$ cat src/rtl/mac_layer_sched_pkg.sv
// ---------------------------------------------------------------------------
// mac_layer_sched_pkg
// Shared definitions for the dense-layer MAC scheduler: FSM state encoding,
// default element width, fixed-point fraction position and a clog2 helper.
// No ports (package).
// ---------------------------------------------------------------------------
package mac_layer_sched_pkg;

  localparam int DEF_BITSIZE = 20;
  // Binary point position of every fixed-point element (Q(BITSIZE-12).12).
  localparam int FRAC_BITS   = 12;

  typedef enum logic [2:0] {
    S_IDLE  = 3'd0,
    S_LOAD  = 3'd1,
    S_MAC   = 3'd2,
    S_WRITE = 3'd3,
    S_DONE  = 3'd4
  } state_t;

  // Number of bits needed to hold values 0..value-1; 0 for value<=1.
  function automatic int clog2(input int value);
    int v;
    int n;
    v = value - 1;
    n = 0;
    while (v > 0) begin
      n++;
      v = v >> 1;
    end
    return n;
  endfunction

endpackage

$ cat src/rtl/mac_layer_sched_if.sv
// ---------------------------------------------------------------------------
// mac_layer_sched_if
// Handshake and operand/result bus between the layer controller and the
// MAC scheduler.
//   start   : controller -> scheduler, request a layer pass
//   x, w, b : controller -> scheduler, packed input vector, weights, biases
//   busy    : scheduler -> controller, pass in progress
//   done    : scheduler -> controller, one-cycle completion pulse
//   y_valid : scheduler -> next stage, y holds a complete result set
//   y       : scheduler -> next stage, packed results
// Modports: master (controller side), slave (scheduler side).
// ---------------------------------------------------------------------------
interface mac_layer_sched_if
  import mac_layer_sched_pkg::*;
#(
  parameter int BITSIZE = DEF_BITSIZE,
  parameter int N_IN    = 6,
  parameter int N_OUT   = 4
);

  logic                          start;
  logic [BITSIZE*N_IN-1:0]       x;
  logic [BITSIZE*N_IN*N_OUT-1:0] w;
  logic [BITSIZE*N_OUT-1:0]      b;
  logic                          busy;
  logic                          done;
  logic                          y_valid;
  logic [BITSIZE*N_OUT-1:0]      y;

  modport master (
    output start, x, w, b,
    input  busy, done, y_valid, y
  );

  modport slave (
    input  start, x, w, b,
    output busy, done, y_valid, y
  );

endinterface

$ cat src/rtl/fixed_point_add.sv
// ---------------------------------------------------------------------------
// fixed_point_add
// Combinational fixed-point add, two's complement wrap on overflow.
//   i_a, i_b : operands
//   o_s      : sum
// ---------------------------------------------------------------------------
module fixed_point_add
  import mac_layer_sched_pkg::*;
#(
  parameter int BITSIZE = DEF_BITSIZE
) (
  input  logic signed [BITSIZE-1:0] i_a,
  input  logic signed [BITSIZE-1:0] i_b,
  output logic signed [BITSIZE-1:0] o_s
);

  assign o_s = i_a + i_b;

endmodule

$ cat src/rtl/fixed_point_multiply.sv
// ---------------------------------------------------------------------------
// fixed_point_multiply
// Combinational signed fixed-point multiply. Full product is shifted down by
// FRAC_BITS (floor) and wrapped to BITSIZE bits; no saturation.
//   i_a, i_b : signed operands
//   o_p      : signed product
// ---------------------------------------------------------------------------
module fixed_point_multiply
  import mac_layer_sched_pkg::*;
#(
  parameter int BITSIZE = DEF_BITSIZE
) (
  input  logic signed [BITSIZE-1:0] i_a,
  input  logic signed [BITSIZE-1:0] i_b,
  output logic signed [BITSIZE-1:0] o_p
);

  logic signed [2*BITSIZE-1:0] w_full;

  assign w_full = i_a * i_b;
  assign o_p    = BITSIZE'(w_full >>> FRAC_BITS);

endmodule

$ cat src/rtl/mac_layer_sched_mac_pipe.sv
// ---------------------------------------------------------------------------
// mac_layer_sched_mac_pipe
// Shared multiply/add pair with a registered product and accumulator.
// Pure datapath; all sequencing comes from the scheduler.
//   clk, reset_n : clock, async active-low reset
//   i_en         : capture i_x_el*i_w_el into the product register
//   i_seed       : acc <= i_bias (wins over i_accum)
//   i_accum      : acc <= acc + product register
//   i_x_el       : selected input element
//   i_w_el       : selected weight element
//   i_bias       : bias of the current row
//   o_acc        : accumulator value
// ---------------------------------------------------------------------------
module mac_layer_sched_mac_pipe
  import mac_layer_sched_pkg::*;
#(
  parameter int BITSIZE = DEF_BITSIZE
) (
  input  logic               clk,
  input  logic               reset_n,
  input  logic               i_en,
  input  logic               i_seed,
  input  logic               i_accum,
  input  logic [BITSIZE-1:0] i_x_el,
  input  logic [BITSIZE-1:0] i_w_el,
  input  logic [BITSIZE-1:0] i_bias,
  output logic [BITSIZE-1:0] o_acc
);

  logic signed [BITSIZE-1:0] w_prod;
  logic signed [BITSIZE-1:0] w_sum;
  logic signed [BITSIZE-1:0] r_prod;
  logic signed [BITSIZE-1:0] r_acc;

  fixed_point_multiply #(.BITSIZE(BITSIZE)) u_mul (
    .i_a (i_x_el),
    .i_b (i_w_el),
    .o_p (w_prod)
  );

  fixed_point_add #(.BITSIZE(BITSIZE)) u_add (
    .i_a (r_acc),
    .i_b (r_prod),
    .o_s (w_sum)
  );

  always_ff @(posedge clk or negedge reset_n) begin
    if (!reset_n) begin
      r_prod <= '0;
      r_acc  <= '0;
    end else begin
      if (i_en) begin
        r_prod <= w_prod;
      end
      if (i_seed) begin
        r_acc <= i_bias;
      end else if (i_accum) begin
        r_acc <= w_sum;
      end
    end
  end

  assign o_acc = r_acc;

endmodule

$ cat src/rtl/mac_layer_sched.sv
// ---------------------------------------------------------------------------
// mac_layer_sched
// Dense-layer scheduler: one shared multiply/add serves all N_OUT neurons.
// Latches x/w/b on start, walks rows (r) and columns (k), writes each row
// sum to y and pulses done after the last row.
//   clk     : rising-edge clock
//   reset_n : async active-low reset, aborts any pass
//   bus     : slave side of mac_layer_sched_if (start/x/w/b in,
//             busy/done/y_valid/y out)
//
//   state   | meaning
//   --------+----------------------------------------------------------
//   S_IDLE  | waiting for start; y and y_valid hold last result
//   S_LOAD  | latch x, w, b; clear r and k
//   S_MAC   | k=0 seed acc with bias, k=1..N_IN accumulate products
//   S_WRITE | y[r] <= acc; next row or finish
//   S_DONE  | one-cycle done pulse, y_valid set
// ---------------------------------------------------------------------------
module mac_layer_sched
  import mac_layer_sched_pkg::*;
#(
  parameter int BITSIZE = DEF_BITSIZE,
  parameter int N_IN    = 6,
  parameter int N_OUT   = 4
) (
  input  logic                 clk,
  input  logic                 reset_n,
  mac_layer_sched_if.slave     bus
);

  localparam int KW = clog2(N_IN + 1);
  localparam int RW = (clog2(N_OUT) < 1) ? 1 : clog2(N_OUT);
  localparam logic [KW-1:0] K_LAST = KW'(N_IN);
  localparam logic [RW-1:0] R_LAST = RW'(N_OUT - 1);

  state_t r_state;
  state_t w_next_state;

  logic [KW-1:0]                 r_k;
  logic [RW-1:0]                 r_r;
  logic [BITSIZE*N_IN-1:0]       r_x;
  logic [BITSIZE*N_IN*N_OUT-1:0] r_w;
  logic [BITSIZE*N_OUT-1:0]      r_b;
  logic [BITSIZE*N_OUT-1:0]      r_y;
  logic                          r_y_valid;

  logic               w_en;
  logic               w_seed;
  logic               w_accum;
  logic [BITSIZE-1:0] w_x_el;
  logic [BITSIZE-1:0] w_w_el;
  logic [BITSIZE-1:0] w_bias;
  logic [BITSIZE-1:0] w_acc;

  always_ff @(posedge clk or negedge reset_n) begin
    if (!reset_n) begin
      r_state <= S_IDLE;
    end else begin
      r_state <= w_next_state;
    end
  end

  always_comb begin
    w_next_state = r_state;
    w_en         = 1'b0;
    w_seed       = 1'b0;
    w_accum      = 1'b0;
    case (r_state)
      S_IDLE: begin
        if (bus.start) begin
          w_next_state = S_LOAD;
        end
      end
      S_LOAD: begin
        w_next_state = S_MAC;
      end
      S_MAC: begin
        // Product for column k is registered while acc absorbs column k-1.
        w_en    = (r_k != K_LAST);
        w_seed  = (r_k == '0);
        w_accum = (r_k != '0);
        if (r_k == K_LAST) begin
          w_next_state = S_WRITE;
        end
      end
      S_WRITE: begin
        w_next_state = (r_r == R_LAST) ? S_DONE : S_MAC;
      end
      S_DONE: begin
        w_next_state = S_IDLE;
      end
      default: begin
        w_next_state = S_IDLE;
      end
    endcase
  end

  // Operand selection by decode; at k==N_IN nothing matches and the unused
  // product input is zero.
  always_comb begin
    w_x_el = '0;
    w_w_el = '0;
    w_bias = '0;
    for (int i = 0; i < N_IN; i++) begin
      if (KW'(i) == r_k) begin
        w_x_el = r_x[BITSIZE*i +: BITSIZE];
      end
    end
    for (int rr = 0; rr < N_OUT; rr++) begin
      if (RW'(rr) == r_r) begin
        w_bias = r_b[BITSIZE*rr +: BITSIZE];
        for (int kk = 0; kk < N_IN; kk++) begin
          if (KW'(kk) == r_k) begin
            w_w_el = r_w[BITSIZE*(rr*N_IN+kk) +: BITSIZE];
          end
        end
      end
    end
  end

  always_ff @(posedge clk or negedge reset_n) begin
    if (!reset_n) begin
      r_k       <= '0;
      r_r       <= '0;
      r_x       <= '0;
      r_w       <= '0;
      r_b       <= '0;
      r_y       <= '0;
      r_y_valid <= 1'b0;
    end else begin
      case (r_state)
        S_IDLE: begin
          if (bus.start) begin
            r_y_valid <= 1'b0;
          end
        end
        S_LOAD: begin
          r_x <= bus.x;
          r_w <= bus.w;
          r_b <= bus.b;
          r_k <= '0;
          r_r <= '0;
        end
        S_MAC: begin
          if (r_k != K_LAST) begin
            r_k <= r_k + 1'b1;
          end
        end
        S_WRITE: begin
          for (int i = 0; i < N_OUT; i++) begin
            if (RW'(i) == r_r) begin
              r_y[BITSIZE*i +: BITSIZE] <= w_acc;
            end
          end
          if (r_r != R_LAST) begin
            r_r <= r_r + 1'b1;
            r_k <= '0;
          end
        end
        S_DONE: begin
          r_y_valid <= 1'b1;
        end
        default: begin
        end
      endcase
    end
  end

  mac_layer_sched_mac_pipe #(.BITSIZE(BITSIZE)) u_mac_pipe (
    .clk     (clk),
    .reset_n (reset_n),
    .i_en    (w_en),
    .i_seed  (w_seed),
    .i_accum (w_accum),
    .i_x_el  (w_x_el),
    .i_w_el  (w_w_el),
    .i_bias  (w_bias),
    .o_acc   (w_acc)
  );

  assign bus.busy    = (r_state != S_IDLE);
  assign bus.done    = (r_state == S_DONE);
  assign bus.y_valid = r_y_valid | (r_state == S_DONE);
  assign bus.y       = r_y;

endmodule

$ cat src/flat_wrapper.sv
// flat-port wrapper written by rule: the top's interface ports become plain ports
module mac_layer_sched_flat import mac_layer_sched_pkg::*;
#(
  parameter int BITSIZE = DEF_BITSIZE,
  parameter int N_IN    = 6,
  parameter int N_OUT   = 4
)
  (clk, reset_n, bus_start, bus_x, bus_w, bus_b, bus_busy, bus_done, bus_y_valid, bus_y);
  mac_layer_sched_if #(.BITSIZE(BITSIZE), .N_IN(N_IN), .N_OUT(N_OUT)) bus_i ();
  input  logic clk;
  input  logic reset_n;
  input wire logic [$bits(bus_i.start)-1:0] bus_start;
  input wire logic [$bits(bus_i.x)-1:0] bus_x;
  input wire logic [$bits(bus_i.w)-1:0] bus_w;
  input wire logic [$bits(bus_i.b)-1:0] bus_b;
  output wire logic [$bits(bus_i.busy)-1:0] bus_busy;
  output wire logic [$bits(bus_i.done)-1:0] bus_done;
  output wire logic [$bits(bus_i.y_valid)-1:0] bus_y_valid;
  output wire logic [$bits(bus_i.y)-1:0] bus_y;
  assign bus_i.start = bus_start;
  assign bus_i.x = bus_x;
  assign bus_i.w = bus_w;
  assign bus_i.b = bus_b;
  assign bus_busy = bus_i.busy;
  assign bus_done = bus_i.done;
  assign bus_y_valid = bus_i.y_valid;
  assign bus_y = bus_i.y;
  mac_layer_sched #(.BITSIZE(BITSIZE), .N_IN(N_IN), .N_OUT(N_OUT)) u_core (.clk(clk), .reset_n(reset_n), .bus(bus_i));
endmodule
$ cat config.mk
export PLATFORM = asap7
export DESIGN_NAME = mac_layer_sched_flat
export DESIGN_NICKNAME = d
export VERILOG_FILES = /design/src/rtl/mac_layer_sched_pkg.sv /design/src/rtl/mac_layer_sched_if.sv /design/src/rtl/fixed_point_add.sv /design/src/rtl/fixed_point_multiply.sv /design/src/rtl/mac_layer_sched_mac_pipe.sv /design/src/rtl/mac_layer_sched.sv /design/src/flat_wrapper.sv
export SDC_FILE = /design/constraint.sdc
export NUM_CORES = 2
export LEC_CHECK = 0
export ABC_AREA = 1
export BUFFER_PORTS_ARGS = -buffer_cell BUFx2_ASAP7_75t_R
export CORE_ASPECT_RATIO = 1.5
export CORE_UTILIZATION = 56
export CORNER = WC
export CTS_CLUSTER_DIAMETER = 5
export DETAILED_ROUTE_END_ITERATION = 16
export PLACE_DENSITY = 0.8
export SYNTH_ARGS = -nofsm -noshare
export SYNTH_HDL_FRONTEND = slang
export SYNTH_HIERARCHICAL = 1
export SYNTH_MINIMUM_KEEP_SIZE = 0
export SYNTH_SLANG_ARGS = --single-unit
$ cat constraint.sdc
# times in ps, capacitances in fF
create_clock -name clk -period 2330 [get_ports clk]
set_input_delay 116.5 -clock clk [delete_from_list [all_inputs] [get_ports clk]]
set_output_delay 116.5 -clock clk [all_outputs]
set_load 0.5 [all_outputs]
==> key figures <==
STA
  – Slew @ Worst Pin: around 320 ps
  – Setup TNS: 0 ps
  – Worst clock skew: about 18 ps
  – Fin crit share: 92.56%
  – Post-route minimum period: 2157 ps
  – RSZ-0062 raised after global routing: no
  – Final setup fails: 0
  – Final hold vios: 0
  – Fmax: between 400 and 500 MHz
  – Pins Over Slew Limit: 0
  – Normalized max-slew margin: less than 1%

Drt
  – Post-route DRC: 0
  – Wire length on M3: approximately 12 mm
  – DRT Pass-1 Iters: 6
  – Via-to-Cell Ratio: 7.545
  – Post-DR wirelength/cell: 2.848 um
  – Routed M2 length: 6.383 mm
  – M4 routed WL: 3.850 mm
  – Via Count: 61320
  – Final wirelength: 23.14 mm
  – Initial DRC Count: 1830
  – Antenna-violating nets left: 0

Logic synthesis
  – Top post-synthesis cells by area: DFFASRHQNx1 38%, AO21x1 11%, NOR2x1 9.1%
  – YS warnings: 36
  – Post-synthesis compound-gate area fraction: 20.73%
  – Yosys cell types: 46
  – Most common cell in the netlist: INVx1
  – Synth area leader: DFFASRHQNx1
  – Commonest cells in the netlist: 989 x INVx1, 987 x AO21x1, 836 x NOR2x1
  – Flops & latches, synth: between 800 and 900
  – XOR/XNOR Fraction of Synth Area: 3.782%
  – Async SR Flop Fraction: 100.0%
  – Post-synthesis sequential area ratio: between 30% and 40%
  – Synth Cell Area: between 700 and 800 um2
  – Adder-Cell Fraction of Synth Area: 8.213%
  – Combinational family with the most area after synthesis: compound AO/OA/AOI/OAI gates
  – Mapped Cells: 6113
  – Main synth FF type: DFFASRHQNx1
  – Simple-gate area share of the yosys netlist: 19.55%
  – Syn Area/Cell: about 0.13 um2
  – Synth top area share: 38.34%

Setup path
  – Crit path required time: 2423 ps
  – Worst-path maximum fanout: 44
  – R2R Setup Slk: 173 ps
  – Crit path arrival time: 2250 ps
  – Critical-path top delay cell: FAx1
  – Crit-path most repeated cell: OAI21x1
  – WS Path Type: flip-flop to flip-flop
  – CP peak stage delay: 145 ps
  – CP Launch Type: flip-flop
  – CP endpoint kind: flip-flop

Final layout
  – Antenna cell count: 0
  – Share of post-route cells with drive strength above 1: about 25%
  – Area delta synth->final: 18.63%
  – Layout net count: 8630
  – Final core occ: 66.78%

Floorplan
  – Starting Density: 56.29%
  – Std-Cell Rows: 171
  – Die W: 32.86 um
  – Core area: 1421 um2
  – Io pins: 766
  – Die H: 48.29 um
  – Die area: about 1600 um2

Clock network
  – Clock Latency Late Sink: ~140 ps
  – Clock Sinks: 809
  – Post-CTS Setup Inserts: 0
  – CTS Root Cell: BUFx16f
  – Clk pin slew, worst setup/hold paths: ~19 ps
  – Clock Tree Buf Depth: 3
  – CTS buffer count: 86
  – H-Tree Depth: 3
  – Post-CTS resize count: 0
  – CTS tree: done

Placement
  – DP Wirelength: 18.14 mm
  – Port-buffer cells: 765
  – Placer Congestion: around 0.66

Global route
  – First-pass GRT wire length: 33.73 mm
  – Largest net degree at the start of global routing: 98
  – Vias in the first global route: 55932
  – Tot GR Track Use: 17.27%
  – Total grt overflow: 0

Run
  – Max_cap viols: 0

Hold path
  – Hold Path Class: input port to flip-flop

Status
  – Outcome: complete, no violations
kinds of logic after synthesis:
| kind of cell | Yosys count |
|---|---|
| and+or+nand+nor | 1737 |
| other | 2 |
| DFF | 809 |
| adders and majority gates | 324 |
| buffers and inverters | 1410 |
| xor gates and xnor gates | 187 |
| AOI/OAI and AO/OA | 1644 |
placed cells by master, fill, tap and decap left out, types with 11 or more instances in the layout:
master	count
AND2x2	393
AND3x1	203
AO21x1	987
AO221x1	24
AO32x1	57
AOI21x1	204
AOI22x1	23
BUFx2	983
BUFx24	80
BUFx3	11
BUFx5	29
DFFASRHQNx1	809
FAx1	318
INVx1	980
INVx2	13
NAND2x1	174
NAND2x2	35
NOR2x1	836
OA21x2	60
OA22x2	18
OAI21x1	218
OAI22x1	32
OR3x1	39
OR5x1	17
TIEHIx1	809
XNOR2x2	20
XOR2x1	13
XOR2x2	149
registers in the layout, summed over array words and instances (netlist names):
name,flops
u_core/bus.y,80
u_core/u_mac_pipe/r_prod,20
u_core/r_y_valid,1
u_core/r_b,80
u_core/r_k,3
u_core/r_x,120
u_core/r_w,480
u_core/u_mac_pipe/o_acc,20
u_core/r_r,2
u_core/r_state,3
metal layers:
metal  share of wire (%)  vias up  track usage (%)
M1                     -    20783                -
M5                   5.2        6            5.667
M7                 0.052        -          0.07661
M2                    28    33499            35.96
M6                 0.017        2                0
M3                    50     6317            36.28
M4                    17      713            7.003
stage by stage:
step	instances	instance area [um2]	setup WS, ps	hold slack (ps)
after CTS	8125	948.2	211.4	0.01395
after floorplan	6920	835.2	572.8	88.25
after global routing	8127	949.0	95.10	2.791
final	8127	949.0	173.3	13.11
after detailed placement	7806	882.4	220.9	100.9
after global placement	7806	882.4	269.5	101.1
final cells by class:
cell class                      instances  area, um2
Fill cell                            6810      472.1
Clock inverter                         62      15.21
Tie cell                              809      35.39
Inverter                              999      44.13
Multi-Input combinational cell       3892      418.3
Timing Repair Buffer                 1032      77.89
Clock buffer                           96      38.91
Tap cell                              428      12.48
Sequential cell                       809      306.7
critical path: cells and delay by family (launching register included):
family                     cells  cell delay (ps)
AOI/OAI and AO/OA             16              541
xor gates and xnor gates       1               36
adders and majority gates      4              450
buffers and inverters          8              505
DFF                            1              144
and+or+nand+nor                7              363
repair_timing:
item                                    4_1_cts  5_1_grt
hold buffers                                161        0
endpoints found under the hold margin       201        0
endpoints found under the setup margin        0        0
worst paths after layout:
check | startpoint | endpoint | cells past startpoint
setup / recovery | u_core/r_k[1] | u_core/u_mac_pipe/r_prod[13] | 36
hold / removal | bus_w[136] | u_core/r_w[136] | 2
setup reg to reg | u_core/r_k[1] | u_core/u_mac_pipe/r_prod[13] | 36
hold reg to reg | u_core/r_w[11] | u_core/r_w[11] | 2
max in group asynchronous | reset_n | u_core/r_w[66] | 5
min in group asynchronous | reset_n | u_core/bus.y[56] | 2
Power is left out: the tool's default activity adds up to more than one toggle a clock period on the data nets, which glitch-free logic cannot reach.
